==> src/rtl/ram_pkg.sv <==
// Shared types and helpers for the banked Hack data RAM.
package ram_pkg;

   localparam int unsigned HACK_WORD_W = 16;

   typedef enum logic [1:0] {
      RAM_RESET,
      RAM_CLEAR,
      RAM_READY
   } ram_state_t;

   // Bank index is the top sel_w bits of an addr_w-bit word address.
   function automatic int unsigned bank_of(input int unsigned addr,
                                           input int unsigned addr_w,
                                           input int unsigned sel_w);
      return addr >> (addr_w - sel_w);
   endfunction

endpackage

==> src/rtl/ram_banked_if.sv <==
// Request/response bus of ram_banked; master is the CPU memory stage, slave is the RAM.
interface ram_banked_if #(
   parameter int unsigned DATA_W = 16,
   parameter int unsigned ADDR_W = 6
);

   logic              req_valid;
   logic              req_ready;
   logic              load;
   logic [ADDR_W-1:0] address;
   logic [DATA_W-1:0] data_in;
   logic              rd_valid;
   logic [DATA_W-1:0] data_out;
   logic              init_done;

   modport master (
      output req_valid, load, address, data_in,
      input  req_ready, rd_valid, data_out, init_done
   );

   modport slave (
      input  req_valid, load, address, data_in,
      output req_ready, rd_valid, data_out, init_done
   );

endinterface

==> src/rtl/ram_bank.sv <==
// One bank of the banked RAM: synchronous write, registered read every cycle.
module ram_bank #(
   parameter int unsigned DATA_W = 16,
   parameter int unsigned ADDR_W = 3
) (
   input  logic              clk,
   input  logic              we_i,
   input  logic [ADDR_W-1:0] addr_i,
   input  logic [DATA_W-1:0] wdata_i,
   output logic [DATA_W-1:0] rdata_o
);

   logic [DATA_W-1:0] mem_q [2**ADDR_W];
   logic [DATA_W-1:0] rdata_q;

   always_ff @(posedge clk) begin
      if (we_i) begin
         mem_q[addr_i] <= wdata_i;
      end
      rdata_q <= mem_q[addr_i];
   end

   assign rdata_o = rdata_q;

endmodule

==> src/rtl/ram_banked.sv <==
// Banked data RAM with ready/valid requests, 1-cycle registered read and an optional
// post-reset clear pass compiled in with RAM_BANKED_CLEAR_EN.
module ram_banked
   import ram_pkg::*;
#(
   parameter int unsigned DATA_W     = HACK_WORD_W,
   parameter int unsigned ADDR_W     = 6,
   parameter int unsigned BANK_SEL_W = 3
) (
   input logic         clk,
   input logic         rst,
   ram_banked_if.slave bus
);

   localparam int unsigned WordW    = ADDR_W - BANK_SEL_W;
   localparam int unsigned NumBanks = 2**BANK_SEL_W;
   localparam int unsigned Depth    = 2**ADDR_W;

   ram_state_t              state_q, state_d;
   logic                    rd_valid_q, rd_valid_d;
   logic [BANK_SEL_W-1:0]   sel_q, sel_d;
   logic [DATA_W-1:0]       hold_q, hold_d;
`ifdef RAM_BANKED_CLEAR_EN
   logic [ADDR_W-1:0]       clr_q, clr_d;
`endif

   logic                    accept;
   logic                    mem_we;
   logic [ADDR_W-1:0]       mem_addr;
   logic [DATA_W-1:0]       mem_wdata;
   logic [BANK_SEL_W-1:0]   acc_bank;
   logic [DATA_W-1:0]       bank_rdata [NumBanks];
   logic [DATA_W-1:0]       rd_mux;

   assign accept = bus.req_valid && bus.req_ready;

   always_comb begin
      state_d = state_q;
`ifdef RAM_BANKED_CLEAR_EN
      clr_d   = clr_q;
`endif
      unique case (state_q)
         RAM_RESET: begin
`ifdef RAM_BANKED_CLEAR_EN
            state_d = RAM_CLEAR;
            clr_d   = '0;
`else
            state_d = RAM_READY;
`endif
         end
`ifdef RAM_BANKED_CLEAR_EN
         RAM_CLEAR: begin
            clr_d = clr_q + 1'b1;
            if (clr_q == ADDR_W'(Depth - 1)) begin
               state_d = RAM_READY;
            end
         end
`endif
         RAM_READY: state_d = RAM_READY;
         default:   state_d = RAM_RESET;
      endcase
   end

   // The clear engine borrows the write port while it runs; requests are blocked then.
   always_comb begin
      mem_addr  = bus.address;
      mem_wdata = bus.data_in;
      mem_we    = accept && bus.load;
`ifdef RAM_BANKED_CLEAR_EN
      if (state_q == RAM_CLEAR) begin
         mem_addr  = clr_q;
         mem_wdata = '0;
         mem_we    = 1'b1;
      end
`endif
   end

   assign acc_bank = BANK_SEL_W'(bank_of(32'(mem_addr), ADDR_W, BANK_SEL_W));

   for (genvar b = 0; b < NumBanks; b++) begin : g_bank
      ram_bank #(
         .DATA_W (DATA_W),
         .ADDR_W (WordW)
      ) u_bank (
         .clk     (clk),
         .we_i    (mem_we && (acc_bank == BANK_SEL_W'(b))),
         .addr_i  (mem_addr[WordW-1:0]),
         .wdata_i (mem_wdata),
         .rdata_o (bank_rdata[b])
      );
   end

   assign rd_mux = bank_rdata[sel_q];

   always_comb begin
      rd_valid_d = accept && !bus.load;
      sel_d      = rd_valid_d ? acc_bank : sel_q;
      hold_d     = rd_valid_q ? rd_mux : hold_q;
   end

   always_ff @(posedge clk) begin
      if (rst) begin
         state_q    <= RAM_RESET;
         rd_valid_q <= 1'b0;
         sel_q      <= '0;
         hold_q     <= '0;
`ifdef RAM_BANKED_CLEAR_EN
         clr_q      <= '0;
`endif
      end else begin
         state_q    <= state_d;
         rd_valid_q <= rd_valid_d;
         sel_q      <= sel_d;
         hold_q     <= hold_d;
`ifdef RAM_BANKED_CLEAR_EN
         clr_q      <= clr_d;
`endif
      end
   end

   // Outside a response cycle data_out replays the last read word.
   assign bus.data_out  = rd_valid_q ? rd_mux : hold_q;
   assign bus.rd_valid  = rd_valid_q;
   assign bus.req_ready = (state_q == RAM_READY);
   assign bus.init_done = (state_q == RAM_READY);

endmodule

==> src/flat_wrapper.sv <==
// flat-port wrapper written by rule: the top's interface ports become plain ports
module ram_banked_flat import ram_pkg::*;
#(
   parameter int unsigned DATA_W     = HACK_WORD_W,
   parameter int unsigned ADDR_W     = 6,
   parameter int unsigned BANK_SEL_W = 3
)
  (clk, rst, bus_req_valid, bus_load, bus_address, bus_data_in, bus_req_ready, bus_rd_valid, bus_data_out, bus_init_done);
  ram_banked_if #(.DATA_W(DATA_W), .ADDR_W(ADDR_W)) bus_i ();
  input logic clk;
  input logic rst;
  input wire logic [$bits(bus_i.req_valid)-1:0] bus_req_valid;
  input wire logic [$bits(bus_i.load)-1:0] bus_load;
  input wire logic [$bits(bus_i.address)-1:0] bus_address;
  input wire logic [$bits(bus_i.data_in)-1:0] bus_data_in;
  output wire logic [$bits(bus_i.req_ready)-1:0] bus_req_ready;
  output wire logic [$bits(bus_i.rd_valid)-1:0] bus_rd_valid;
  output wire logic [$bits(bus_i.data_out)-1:0] bus_data_out;
  output wire logic [$bits(bus_i.init_done)-1:0] bus_init_done;
  assign bus_i.req_valid = bus_req_valid;
  assign bus_i.load = bus_load;
  assign bus_i.address = bus_address;
  assign bus_i.data_in = bus_data_in;
  assign bus_req_ready = bus_i.req_ready;
  assign bus_rd_valid = bus_i.rd_valid;
  assign bus_data_out = bus_i.data_out;
  assign bus_init_done = bus_i.init_done;
  ram_banked #(.DATA_W(DATA_W), .ADDR_W(ADDR_W), .BANK_SEL_W(BANK_SEL_W)) u_core (.clk(clk), .rst(rst), .bus(bus_i));
endmodule
==> config.mk <==
export PLATFORM = asap7
export DESIGN_NAME = ram_banked_flat
export DESIGN_NICKNAME = d
export VERILOG_FILES = /design/src/rtl/ram_pkg.sv /design/src/rtl/ram_banked_if.sv /design/src/rtl/ram_bank.sv /design/src/rtl/ram_banked.sv /design/src/flat_wrapper.sv
export SDC_FILE = /design/constraint.sdc
export NUM_CORES = 1
export LEC_CHECK = 0
export ABC_AREA = 1
export BUFFER_PORTS_ARGS = -buffer_cell BUFx2_ASAP7_75t_R
export CELL_PAD_IN_SITES_DETAIL_PLACEMENT = 1
export CELL_PAD_IN_SITES_GLOBAL_PLACEMENT = 1
export CORE_MARGIN = 1
export CORE_UTILIZATION = 46
export CORNER = TC
export DETAILED_ROUTE_END_ITERATION = 12
export PLACE_DENSITY_LB_ADDON = 0.3
export SYNTH_ARGS = -nofsm -noshare
export SYNTH_HDL_FRONTEND = slang
export SYNTH_SLANG_ARGS = --single-unit
export TNS_END_PERCENT = 50
==> constraint.sdc <==
# times in ps, capacitances in fF
create_clock -name clk -period 270 [get_ports clk]
set_clock_uncertainty 5 [all_clocks]
set_input_delay 0 -clock clk [delete_from_list [all_inputs] [get_ports clk]]
set_output_delay 0 -clock clk [all_outputs]
set_load 2 [all_outputs]
* Word level (Yosys, flattened, before mapping)
Memories as Yosys holds them, arrays and structs flattened. A register that Yosys moved wholly into a read port is not among the register bits.
Index checks and enable logic that the tools add are counted.
** Word-level totals
- RAM bits :: 1024
- Bits of input ports :: 26
- Memories kept :: 8
- Output and inout port bits :: 19
- Word-level logic and storage cells :: 58
- Register bits :: 22
** Memory list
- u_core.g_bank[0].u_bank.mem_q :: words 8, bits a word 16, read ports 1, clocked after memory_dff 1, wr ports 1, line ram_bank.sv:13 : logic [DATA_W-1:0] mem_q [2**ADDR_W];
- u_core.g_bank[1].u_bank.mem_q :: words 8, bits a word 16, read ports 1, clocked after memory_dff 1, wr ports 1, line ram_bank.sv:13
- u_core.g_bank[2].u_bank.mem_q :: words 8, bits a word 16, read ports 1, clocked after memory_dff 1, wr ports 1, line ram_bank.sv:13
- u_core.g_bank[3].u_bank.mem_q :: words 8, bits a word 16, read ports 1, clocked after memory_dff 1, wr ports 1, line ram_bank.sv:13
- u_core.g_bank[4].u_bank.mem_q :: words 8, bits a word 16, read ports 1, clocked after memory_dff 1, wr ports 1, line ram_bank.sv:13
- u_core.g_bank[5].u_bank.mem_q :: words 8, bits a word 16, read ports 1, clocked after memory_dff 1, wr ports 1, line ram_bank.sv:13
- +2 memories
** Cells by class
- Muxes and demuxes :: 21
- Reduce and logical (&&, ||, !) cells :: 15
- Order comparisons :: 1
- Equality and inequality tests :: 8
- Bitwise gates (word level) :: 1
** Operators with widths (count)
- binary-select mux 16 bit (select 3 bit) :: 1
- two-way mux 16 bit :: 3
- two-way mux 1 bit :: 16
- equality test 3 bit, second input constant :: 4
- logical AND 1 bit :: 11
- equality test 3 x 2 -> 1 bit, second input constant :: 2
- >= comparator 4 bit, second input constant :: 1
- inverter 3 -> 4 bit :: 1
- equality test 3 x 1 -> 1 bit, second input constant :: 1
- logical NOT 3 bit :: 1
- equality test 2 bit, second input constant :: 1
- logical NOT 2 bit :: 1
- two-way mux 2 bit :: 1
- OR reduction 2 bit :: 1
- logical NOT 1 bit :: 1

* Logic depth before layout (Yosys ltp)
Gate-level depths: netlist (run 1).
- Depth after elaboration :: 6
- Gate-level depth with buffers :: 9
- Gate-level depth less buffers :: 7

* Cells and area by module
A second synthesis (run 1) with hierarchy kept.
** Second synthesis, totals
- Cell total of the unflattened synthesis :: 6791
- Area total of the unflattened synthesis :: 857.668 µm²
** By module, submodules not included
- ram_bank :: cells each 801, instances 8, area each 101.929 µm², sequential area each 41.990 µm²
- ram_banked :: cells each 383, instances 1, area each 42.238 µm², sequential area each 6.124 µm²

* Worst setup path before layout (run 1)
No wires, ideal clock.
- Kind :: reg2reg
- From :: reg u_core.state_q[1]
- To :: mem u_core.g_bank[2].u_bank.mem_q[0][10]
- Slack :: 4.5 ps
- Period minus slack after synthesis :: 265.5 ps
- Arrival time :: 239.2 ps
- Stages on the path, launching flop included :: 9
- Buffers on the path :: 2
- Library setup time :: 21.3 ps
- Required time :: 243.7 ps
- Cell sequence :: DFFHQNx1 -> NOR2x2 -> NAND2x2 -> NOR2x2 -> BUFx12f -> NAND2x2 -> BUFx12f -> NAND2x1 -> OAI21x1
** Between the ends
- Longest elaborated chain between the ends :: 6
** Ends and longest elaborated chain
- start, declared :: line ram_banked.sv:19 : ram_state_t state_q, state_d;
- start signal, assigned :: line ram_banked.sv:111 : state_q <= state_d;
- equality test 2 bit :: line ram_banked.sv:124 : assign bus.req_ready = (state_q == RAM_READY);
- logical AND 1 bit :: line ram_banked.sv:35 : assign accept = bus.req_valid && bus.req_ready;
- logical AND 1 bit :: line ram_banked.sv:68 : mem_we = accept && bus.load;
- logical AND 1 bit :: line ram_banked.sv:86 : .we_i (mem_we && (acc_bank == BANK_SEL_W'(b))),
- two-way mux 1 bit :: line ram_bank.sv:17 : if (we_i) begin
- two-way mux 1 bit (not written as such) :: line ram_bank.sv:18 : mem_q[addr_i] <= wdata_i;
- end, declared :: line ram_bank.sv:13
Every way passes these cells.

* Final worst setup path (run 1)
- From :: reg u_core.sel_q[0]
- To :: out bus_data_out[3]
** Between the ends
- Longest elaborated chain between the ends :: 5
** Ends and longest elaborated chain
- start, declared :: line ram_banked.sv:21 : logic [BANK_SEL_W-1:0] sel_q, sel_d;
- start signal, assigned :: line ram_banked.sv:113 : sel_q <= sel_d;
- inverter 3 -> 4 bit (not written as such) :: line ram_banked.sv:93 : assign rd_mux = bank_rdata[sel_q];
- binary-select mux 16 bit (select 3 bit) :: line ram_banked.sv:93
- two-way mux 16 bit (not written as such) (2 in series) :: line ram_banked.sv:93
- two-way mux 16 bit
- end, declared :: line flat_wrapper.sv:18 : output wire logic [$bits(bus_i.data_out)-1:0] bus_data_out;
Every way passes these cells. The select of a mux whose other input is x is not followed.

==> results of run 1 <==
## flip-flops by register name, summed over array words and instances, names as in the netlist
register	flops
u_core.g_bank.u_bank.mem_q	1024
u_core.g_bank.u_bank.rdata_o	128
u_core.hold_q	16
u_core.sel_q	3
u_core.bus.rd_valid	1
u_core.state_q	1
## report_power, final
| part | internal, W | switching, W | leakage (nW) |
|---|---|---|---|
| clock | 0.00281 | 0.00194 | 56.3 |
| sequential | 0.00559 | 0.000105 | 259 |
| combinational | 0.000510 | 0.000988 | 785 |
## critical path: cells and delay by family (launching register included)
| kind | cells | cell delay, ps |
|---|---|---|
| AND/OR/NAND/NOR | 3 | 63 |
| flip-flops | 1 | 74 |
| AO/OA/AOI/OAI | 2 | 44 |
| buffers and inverters | 3 | 74 |
## cell type report
type                            instances  area, sq um
Sequential cell                      1173          342
Inverter                             1024         46.0
Multi-Input combinational cell       3987          448
Clock inverter                         17         2.49
Clock buffer                          106         33.9
Fill cell                           11900          866
Timing Repair Buffer                  889          118
Tap cell                              401         11.7
Timing Repair inverter                  3        0.554
## timing repair
action	CTS	global route
endpoints found under the setup margin	646	978
cloned	65	43
setup buffers	85	75
pin swaps	75	161
hold buffers	96	0
resized for setup	411	368
endpoints found under the hold margin	779	0
## cells by family after synthesis
logic type             Yosys count
AO/OA/AOI/OAI                 1847
buffers and inverters         1585
flip-flops                    1173
AND/OR/NAND/NOR               2139
## per-stage QoR
stage                     cell area, sq um  hold WS (ps)  setup WS, ps  power (W)
after floorplan                        863          5.84          4.49    0.00699
after global placement                 889          31.9         -7.54    0.00722
after detailed placement               889          32.5         -10.6    0.00724
after CTS                              971         0.478          -116     0.0119
after global routing                  1000          12.8          -115     0.0122
final                                 1000          16.0          -101     0.0119
## routing by layer
layer  vias up  GRT usage  wire length [um]
M7           -   0.000188                 0
M6           0          0                 1
M5           2     0.0156               326
M4         197     0.0174              1890
M3        2588      0.267             11500
M2       34400      0.312              9010
M1       21900          -                 -
## final timing paths
path                                                             end  slack, ps  cells after the start
worst min-delay path            u_core.g_bank[0].u_bank.mem_q[5][15]         16                      6
worst min register to register  u_core.g_bank[0].u_bank.mem_q[5][11]         56                      3
worst max-delay path                                 bus_data_out[3]       -101                      8
worst max register to register  u_core.g_bank[0].u_bank.mem_q[0][12]        -37                     11
## cell usage in the layout (no fill, tap or decap), types with 3 or more instances in the layout
| cell type | synthesis | final |
|---|---|---|
| BUFx10 | 0 | 26 |
| AND3x1 | 11 | 11 |
| INVx4 | 1 | 3 |
| NAND2x1 | 1440 | 1227 |
| NOR2x1 | 182 | 176 |
| INVx1 | 1011 | 989 |
| INVx8 | 0 | 7 |
| BUFx4f | 30 | 30 |
| OAI21x1 | 1093 | 1093 |
| BUFx16f | 0 | 20 |
| BUFx3 | 210 | 311 |
| AOI21x1 | 99 | 99 |
| AND2x2 | 116 | 115 |
| AO21x1 | 297 | 297 |
| OA21x2 | 80 | 80 |
| NOR2x2 | 4 | 11 |
| BUFx2 | 272 | 143 |
| BUFx4 | 7 | 4 |
| INVx2 | 10 | 27 |
| NAND3x1 | 293 | 233 |
| BUFx6f | 32 | 281 |
| INVx3 | 2 | 10 |
| AOI22x1 | 278 | 278 |
| BUFx24 | 0 | 63 |
| BUFx12f | 8 | 116 |
| NAND3x2 | 0 | 60 |
| DFFHQNx1 | 1173 | 1171 |
| OR2x2 | 16 | 16 |
| NAND2x2 | 68 | 281 |
==> results.md, run 1 <==
* Crit share post-route at 1.37
* Setup violators final at between 800 and 900
* Die Width at approximately 45 um
* Synth area leaders: DFFHQNx1, OAI21x1, NAND2x1
* Post-synth top area share at 0.396
* Unrepaired setup endpoints after global routing: true
* Root Driver: BUFx16f
* Setup slack after layout at -101 ps
* Nets at 7171
* Post-synthesis xor/xnor area fraction at 0
* Synth warnings at 1
* Syn Inst Count at 6744
* Power density cells at 11900 nW/um^2
* Largest family of logic cells by synthesized area: compound AO/OA/AOI/OAI gates
* Crit path largest cell delay at approximately 74 ps
* Post-synthesis adder-cell area fraction at 0
* Site Rows at 160
* Kind of critical path: reg2out
* First-pass GRT wire length at between 30000 and 40000 um
* Fin. max-slew vios at 0
* Layout cell share with drive strength beyond 1 at 0.225
* Top post-synthesis cells by count: NAND2x1, DFFHQNx1, OAI21x1
* GRT Residual Overflow at 0
* Post-Layout Cell Count at ~7.6k
* Crit-path max FO at 17
* Total CTS buffers at 67
* Compound-Gate Fraction of Synth Area at 0.248
* Required time of the critical path at ~270 ps
* Vias/cell at slightly below 8
* Most common cell in the netlist: NAND2x1
* Post-synth top flop: DFFHQNx1
* DRT Wirelength at around 23000 um
* Dpl hpwl at about 14000 um
* Hold Fails Final Rpt at 0
* Cell mode on critical path: NAND2x1
* Final core occ at 0.537
* Wire per inst at ~3.0 um
* Tightest Hold Check Type: in2reg
* Die area at between 2000 and 2500 sq um
* CORE AREA at around 1900 sq um
* Synthesized flop and latch total at approximately 1.2k
* Drt pass-1 iters at 6
* Leading area contributor after synthesis: DFFHQNx1
* Final ANT Viol Nets at 0
* CTS tree: done
* Starting Density at 0.462
* Ports at between 40 and 50
* Simple-Gate Fraction of Synth Area at 0.247
* Least-Margin Pin Slew at roughly 230 ps
* Vias in the first global route at 52.8k
* Post-synthesis cell area at 863 sq um
* Clock Latency Late Sink at just under 100 ps
* Critical-path cell list: BUFx6f > BUFx16f > NAND2x1 > AOI21x1 > AOI21x1 > NAND2x1 > NAND2x1 > BUFx3
* Dpl cells at 7127
* Max Cap Violations at 0
* Yosys cell types at 29
* Worst path arrival time at about 370 ps
* H-tree levels at 3
* Hold path startpoint: bus_data_in[15]
* Clock sinks at 1173
* Inserted Diodes at 0
* Area Overhead vs Synth at 16.2%
* Setup TNS at -14196 ps
* Static Leak at 1100 nW
* Critical-path top delay cell: DFFHQNx2
* 1st-iter DRT viols at between 700 and 800
* Syn Area/Cell at around 0.13 sq um
* Critical path launch point: u_core.sel_q[0]
* Syn Nets at 6770
* Critical R2R Launch: u_core.state_q[1]
* Total number of vias at roughly 60k
* Worst setup EP type: output pin
* CP startpoint kind: flip-flop
* Status: finished with violations
* Largest net degree at the start of global routing at slightly above 60
* Reg clk slew, reported paths at 16 ps
* GPL Wtd Cong at 0.574
* Min Tclk post-route at 371 ps
* PortBufs at 44
* Async set-reset flop share out of synthesis at 0
* Fmax at 2700 MHz
* All-Layer GR Usage at 0.126
* Clock buffer depth at 3
* Failing checks: negative setup slack
* DRC errors left at 0
* Vert. Die Dim at ~45 um
* Peak supply drop at 7850 uV
* Rel. slew slack at 0.290
* Register area share after synthesis at 0.396
(Power assumes the default switching activity.)
==> run 2, diff against run 1 <==
--- a/config.mk
+++ b/config.mk
@@ -10,7 +10,7 @@
 export CELL_PAD_IN_SITES_DETAIL_PLACEMENT = 1
 export CELL_PAD_IN_SITES_GLOBAL_PLACEMENT = 1
 export CORE_MARGIN = 1
-export CORE_UTILIZATION = 46
+export CORE_UTILIZATION = 51
 export CORNER = TC
 export DETAILED_ROUTE_END_ITERATION = 12
 export PLACE_DENSITY_LB_ADDON = 0.3
==> constraint.sdc (replaced) <==
# times in ps, capacitances in fF
create_clock -name clk -period 405 [get_ports clk]
set_clock_uncertainty 5 [all_clocks]
set_input_delay 0 -clock clk [delete_from_list [all_inputs] [get_ports clk]]
set_output_delay 0 -clock clk [all_outputs]
set_load 2 [all_outputs]
==> run 2 against run 1 <==
Against the previous run:
- the flow now finishes without violations
- clock power shrank 45%
- via count down 5.3%
- power fell by 39%
- final cell count shrank 6.7%
- cell area fell by 11%
- critical endpoint is now bus_data_out[1]
- highest routed layer is now M7
==> results.md, run 2 (same netlist as run 1, synthesis figures left out) <==
* Reg clk slew, reported paths at 18 ps (was 16 ps)
* Crit path largest cell delay at 64 ps (was 74 ps)
* H-tree levels at 3 (unchanged)
* Inserted Diodes at 0 (unchanged)
* Ports at 45 (unchanged)
* Layout cell share with drive strength beyond 1 at 0.127 (was 0.225)
* All-Layer GR Usage at 0.130 (was 0.126)
* Site Rows at 152 (was 160)
* Hold Fails Final Rpt at 0 (unchanged)
* Rel. slew slack at 0.159 (was 0.290)
* Worst reg2reg setup slack at 43 ps (was -37 ps)
* GPL Wtd Cong at 0.589 (was 0.574)
* Total CTS buffers at 68 (was 67)
* Setup violators final at 0 (was 865)
* Final hold slack at 11.8 ps (was 16.0 ps)
* Cell mode on critical path: AOI21x1 (was NAND2x1)
* Die area at 1860 sq um (was 2050 sq um)
* Critical path's top delay family: buffers and inverters (unchanged)
* Vias/cell at 7.88 (was 7.77)
* Final ANT Viol Nets at 0 (unchanged)
* Critical-path top delay cell: DFFHQNx2 (unchanged)
* Worst setup EP type: output pin (unchanged)
* Final core occ at 0.530 (was 0.537)
* Crit-path max FO at 6 (was 17)
* Dpl hpwl at 13100 um (was 14400 um)
* Multi-input gate area at 427 sq um (was 448 sq um)
* Tightest Hold Check Type: in2reg (unchanged)
* Commonest non-fill, non-tap cell in the layout: NAND2x1 (unchanged)
* Clock sinks at 1173 (unchanged)
* Nets at 6690 (was 7171)
* Root Driver: BUFx8 (was BUFx16f)
* PortBufs at 44 (unchanged)
* Most frequent cells in the layout: NAND2x1, DFFHQNx1, OAI21x1 (unchanged)
* Power density cells at 8150 nW/um^2 (was 11900 nW/um^2)
* Kind of critical path: reg2out (unchanged)
* Die Width at 43.1 um (was 45.3 um)
* First-pass GRT wire length at 30100 um (was 32100 um)
* Least-Margin Pin Slew at 269 ps (was 227 ps)
* DRT Wirelength at 20300 um (was 22800 um)
* Total number of vias at 55.9k (was 59.0k)
* WP buf/inv at 4 (was 3)
* Starting Density at 0.512 (was 0.462)
* Filler cell count at 11.2k (was 11.9k)
* Vias in the first global route at 51.3k (was 52.8k)
* Crit share post-route at 0.971
* Drt pass-1 iters at 5 (was 6)
* Static Leak at 851 nW (was 1100 nW)
* Sequential Area at 342 sq um (unchanged)
* Clock Latency Late Sink at 108 ps (was 98 ps)
* Vert. Die Dim at 43.1 um (was 45.3 um)
* CP startpoint kind: flip-flop (unchanged)
* Peak supply drop at 3340 uV (was 7850 uV)
* GRT Residual Overflow at 0 (unchanged)
* Clock buffer depth at 3 (unchanged)
* CORE AREA at 1690 sq um (was 1870 sq um)
* Fin. max-slew vios at 0 (unchanged)
* 1st-iter DRT viols at 859 (was 769)
* DRC errors left at 0 (unchanged)
* Largest net degree at the start of global routing at 118 (was 61)
* Critical-path cell list: BUFx6f > INVx8 > BUFx4f > AOI21x1 > AOI21x1 > AOI21x1 > NAND2x1 > NAND2x1 > BUFx3 (was BUFx6f > BUFx16f > NAND2x1 > AOI21x1 > AOI21x1 > NAND2x1 > NAND2x1 > BUFx3)
* Wire per inst at 2.87 um (was 2.99 um)
* Required time of the critical path at 400 ps (was 265 ps)
* CTS tree: done (unchanged)
* Min Tclk post-route at ~400 ps
* Status: complete, no violations (was finished with violations)
* Area Overhead vs Synth at 3.57% (was 16.2%)
* Max Cap Violations at 0 (unchanged)
* Fmax at approximately 2500 MHz
* Largest Register: u_core.g_bank.u_bank.mem_q (unchanged)
* Worst path arrival time at 388 ps (was 366 ps)
* Max reg flops at 1024 (unchanged)
-- run 2: per-layer routing --
layer,global-route usage,vias to the layer above,wire [um],share of wire
M5,0.0177,12,312,0.015
M3,0.278,2359,10300,0.51
M7,0.000446,-,8,0.00039
M2,0.316,32300,8070,0.40
M4,0.0171,202,1600,0.079
M6,0.000331,4,15,0.00074
M1,-,21000,-,-
-- run 2: worst reg2reg max path, delay by kind of cell, from the launching register on --
kind / cells / stage delay [ps]
and+or+nand+nor: 5 / 185
AOI/OAI and AO/OA: 1 / 9
DFF: 1 / 69
buffers and inverters: 2 / 68
-- run 2: final cells by class --
type | count | share of cell area
flip-flops and latches | 1173 | 0.383
clock inverters | 10 | 0.00127
multi-input cells | 3986 | 0.477
well taps | 381 | 0.0124
repair inverters | 1 | 0.000130
clock buffers | 106 | 0.0293
repair buffers | 410 | 0.0459
inverters | 1024 | 0.0511
-- run 2: worst paths after layout --
check	from	to	cells past startpoint
max	u_core.sel_q[0]	bus_data_out[1]	9
min	bus_data_in[8]	u_core.g_bank[1].u_bank.mem_q[1][8]	5
max reg2reg	u_core.state_q[1]	u_core.g_bank[7].u_bank.mem_q[2][14]	8
min reg2reg	u_core.g_bank[4].u_bank.mem_q[5][2]	u_core.g_bank[4].u_bank.mem_q[5][2]	3
-- run 2: what timing repair did --
item,CTS,global route
gates cloned,3,0
pin swaps,0,7
hold endpoints to repair,829,0
hold buffers,115,0
setup buffers,5,3
resized for setup,13,5
setup endpoints to repair,16,8
-- run 2: power breakdown --
part	internal [W]	switching [W]	leakage, nW
sequential	0.00373	0.0000663	259
combinational	0.000280	0.000621	551
clock	0.00135	0.00124	41.2
total	0.00535	0.00193	851
-- run 2: through the flow --
step                instance area (sq um)  total power [W]  TNS, ps  worst slack, ps  cells
floorplan                             863          0.00466        0              139   6744
global placement                      857          0.00477        0             63.6   6849
detailed placement                    857          0.00478        0             60.7   6849
CTS                                   894          0.00730        0             2.56   7088
global route                          894          0.00743    -1.60            -1.34   7091
finish                                894          0.00728        0             11.8   7091
==> run 3, diff against run 2 <==
--- a/config.mk
+++ b/config.mk
@@ -7,12 +7,11 @@
 export LEC_CHECK = 0
 export ABC_AREA = 1
 export BUFFER_PORTS_ARGS = -buffer_cell BUFx2_ASAP7_75t_R
-export CELL_PAD_IN_SITES_DETAIL_PLACEMENT = 1
-export CELL_PAD_IN_SITES_GLOBAL_PLACEMENT = 1
 export CORE_MARGIN = 1
 export CORE_UTILIZATION = 51
 export CORNER = TC
 export DETAILED_ROUTE_END_ITERATION = 12
+export MAX_ROUTING_LAYER = M5
 export PLACE_DENSITY_LB_ADDON = 0.3
 export SYNTH_ARGS = -nofsm -noshare
 export SYNTH_HDL_FRONTEND = slang
==> run 3 against run 2 <==
Against the previous run:
- the run now ends with negative setup slack unresolved
- largest power group unchanged
- sequential power barely moved
- die area did not move
- power is 0.22% lower
==> results.md, run 3 (same netlist as run 1, synthesis figures left out) <==
* Status: finished with violations (was complete, no violations)
* Failing checks: negative setup slack
* Worst reg2reg setup slack at 38 ps (was 43 ps)
* First-pass GRT wire length at 28200 um (was 30100 um)
* Inserted Diodes at 0 (unchanged)
* Max reg flops at 1024 (unchanged)
* Fmax at 2430 MHz (was 2540 MHz)
* Reg clk slew, reported paths at 17 ps (was 18 ps)
* Fin. max-slew vios at 0 (unchanged)
* Largest Register: u_core.g_bank.u_bank.mem_q (unchanged)
* Kind of critical path: reg2out (unchanged)
* Largest net degree at the start of global routing at 109 (was 118)
* Required time of the critical path at 400 ps (about the same)
* Layout cell share with drive strength beyond 1 at 0.129 (was 0.127)
* Crit-path max FO at 31 (was 6)
* CTS tree: done (unchanged)
* Ports at 45 (unchanged)
* Wire per inst at 2.68 um (was 2.87 um)
* Worst path arrival time at 407 ps (was 388 ps)
* Routed wl M3 at 9390 um (was 10300 um)
* Dpl hpwl at 12000 um (was 13100 um)
* Max Cap Violations at 0 (unchanged)
* Pwr Total at 0.00727 W (was 0.00728 W)
* CORE AREA at 1690 sq um (unchanged)
* Nets at 6700 (was 6690)
* Die Width at 43.1 um (unchanged)
* Crit share post-route at 1.02 (was 0.971)
* Most frequent cells in the layout: NAND2x1, DFFHQNx1, OAI21x1 (unchanged)
* Tightest Hold Check Type: in2reg (unchanged)
* Peak supply drop at 4550 uV (was 3340 uV)
* DRT M2 WL at 7530 um (was 8070 um)
* All-Layer GR Usage at 0.158 (was 0.130)
* Setup violators final at 3 (was 0)
* Vert. Die Dim at 43.1 um (unchanged)
* Worst setup EP type: output pin (unchanged)
* Power density cells at 8120 nW/um^2 (was 8150 nW/um^2)
* Static Leak at 852 nW (was 851 nW)
* Vias in the first global route at 47.8k (was 51.3k)
* Multi-input gate area at 427 sq um (about the same)
* M4 wire len at 1780 um (was 1600 um)
* Clock Latency Late Sink at 106 ps (was 108 ps)
* Drt pass-1 iters at 4 (was 5)
* Final ANT Viol Nets at 0 (unchanged)
* GRT Residual Overflow at 0 (unchanged)
* H-tree levels at 3 (unchanged)
* Die area at 1860 sq um (unchanged)
* Root Driver: BUFx8 (unchanged)
* GPL Wtd Cong at 0.632 (was 0.589)
* Sequential Area at 342 sq um (unchanged)
* PortBufs at 44 (unchanged)
* Unrepaired setup endpoints after global routing: true
* Clock sinks at 1173 (unchanged)
* DRC errors left at 0 (unchanged)
* Min Tclk post-route at 412 ps (was 393 ps)
* 1st-iter DRT viols at 786 (was 859)
* Commonest non-fill, non-tap cell in the layout: NAND2x1 (unchanged)
* Starting Density at 0.512 (unchanged)
* Vias/cell at 7.66 (was 7.88)
* Total number of vias at 54.4k (was 55.9k)
* Clock buffer depth at 3 (unchanged)
* Total CTS buffers at 66 (was 68)
* Area Overhead vs Synth at 3.72% (was 3.57%)
* Final Cell Area at 895 sq um (was 894 sq um)
* Area post-placement at 857 sq um (about the same)
* DRT Wirelength at 19100 um (was 20300 um)
* Filler cell count at 8420 (was 11.2k)
* Rel. slew slack at 0.113 (was 0.159)
* Hold Fails Final Rpt at 0 (unchanged)
* Site Rows at 152 (unchanged)
* CP startpoint kind: flip-flop (unchanged)
* Setup slack after layout at -7.15 ps (was 11.8 ps)
* Least-Margin Pin Slew at 284 ps (was 269 ps)
[run 3: worst paths after layout]
path	from	to	cells past startpoint
setup / recovery	u_core.sel_q[0]	bus_data_out[1]	7
hold / removal	bus_data_in[15]	u_core.g_bank[1].u_bank.mem_q[1][15]	6
setup reg to reg	u_core.state_q[1]	u_core.g_bank[4].u_bank.mem_q[0][15]	6
hold reg to reg	u_core.g_bank[4].u_bank.mem_q[1][15]	u_core.g_bank[4].u_bank.rdata_o[15]	3
[run 3: cell type report]
cell class,instances,share of cell area
inverters,1024,0.0509
repair buffers,423,0.0468
clock inverters,8,0.00155
well taps,381,0.0124
clock buffers,107,0.0295
flip-flops and latches,1173,0.382
multi-input cells,3986,0.477
[run 3: metal layers]
| layer | vias to the layer above | track usage | share of wire |
|---|---|---|---|
| M2 | 30500 | 0.298 | 0.39 |
| M6 | 0 | - | 0 |
| M1 | 21000 | - | - |
| M5 | 0 | 0.0181 | 0.019 |
| M4 | 212 | 0.0207 | 0.093 |
| M7 | - | - | 0 |
| M3 | 2680 | 0.253 | 0.49 |
[run 3: where the power goes]
| part | internal (W) | total, W | switching, W | leakage [nW] |
|---|---|---|---|---|
| Combinational | 0.000280 | 0.000890 | 0.000609 | 552 |
| Sequential | 0.00373 | 0.00379 | 0.0000675 | 259 |
| Clock | 0.00136 | 0.00258 | 0.00123 | 41.4 |
[run 3: stage by stage]
| stage | TNS [ps] | cells | worst slack, ps | util | hold slack, ps |
|---|---|---|---|---|---|
| 6_report | -12.2 | 7102 | -7.15 | 0.531 | 4.69 |
| 2_1_floorplan | 0 | 6744 | 139 | - | 5.84 |
| 3_5_place_dp | 0 | 6862 | 65.1 | 0.508 | 31.3 |
| 5_1_grt | -113 | 7102 | -19.9 | 0.531 | 1.53 |
| 3_3_place_gp | 0 | 6862 | 70.2 | 0.508 | 31.5 |
| 4_1_cts | 0 | 7100 | 1.89 | 0.530 | 0.186 |
[run 3: timing repair]
item / 4_1_cts / 5_1_grt
endpoints found under the hold margin: 699 / 0
setup endpoints to repair: 16 / 11
resized for setup: 12 / 10
hold buffers: 118 / 0
pin swaps: 0 / 5
gates cloned: 1 / 0
setup buffers: 4 / 1
[run 3: critical path: stages, from the launching register on]
cell and delay, ps:
DFFHQNx2 78, BUFx16f 35, NAND2x1 31, AOI21x1 25, AOI21x1 27, NAND2x1 20
NAND2x1 27, BUFx2 30
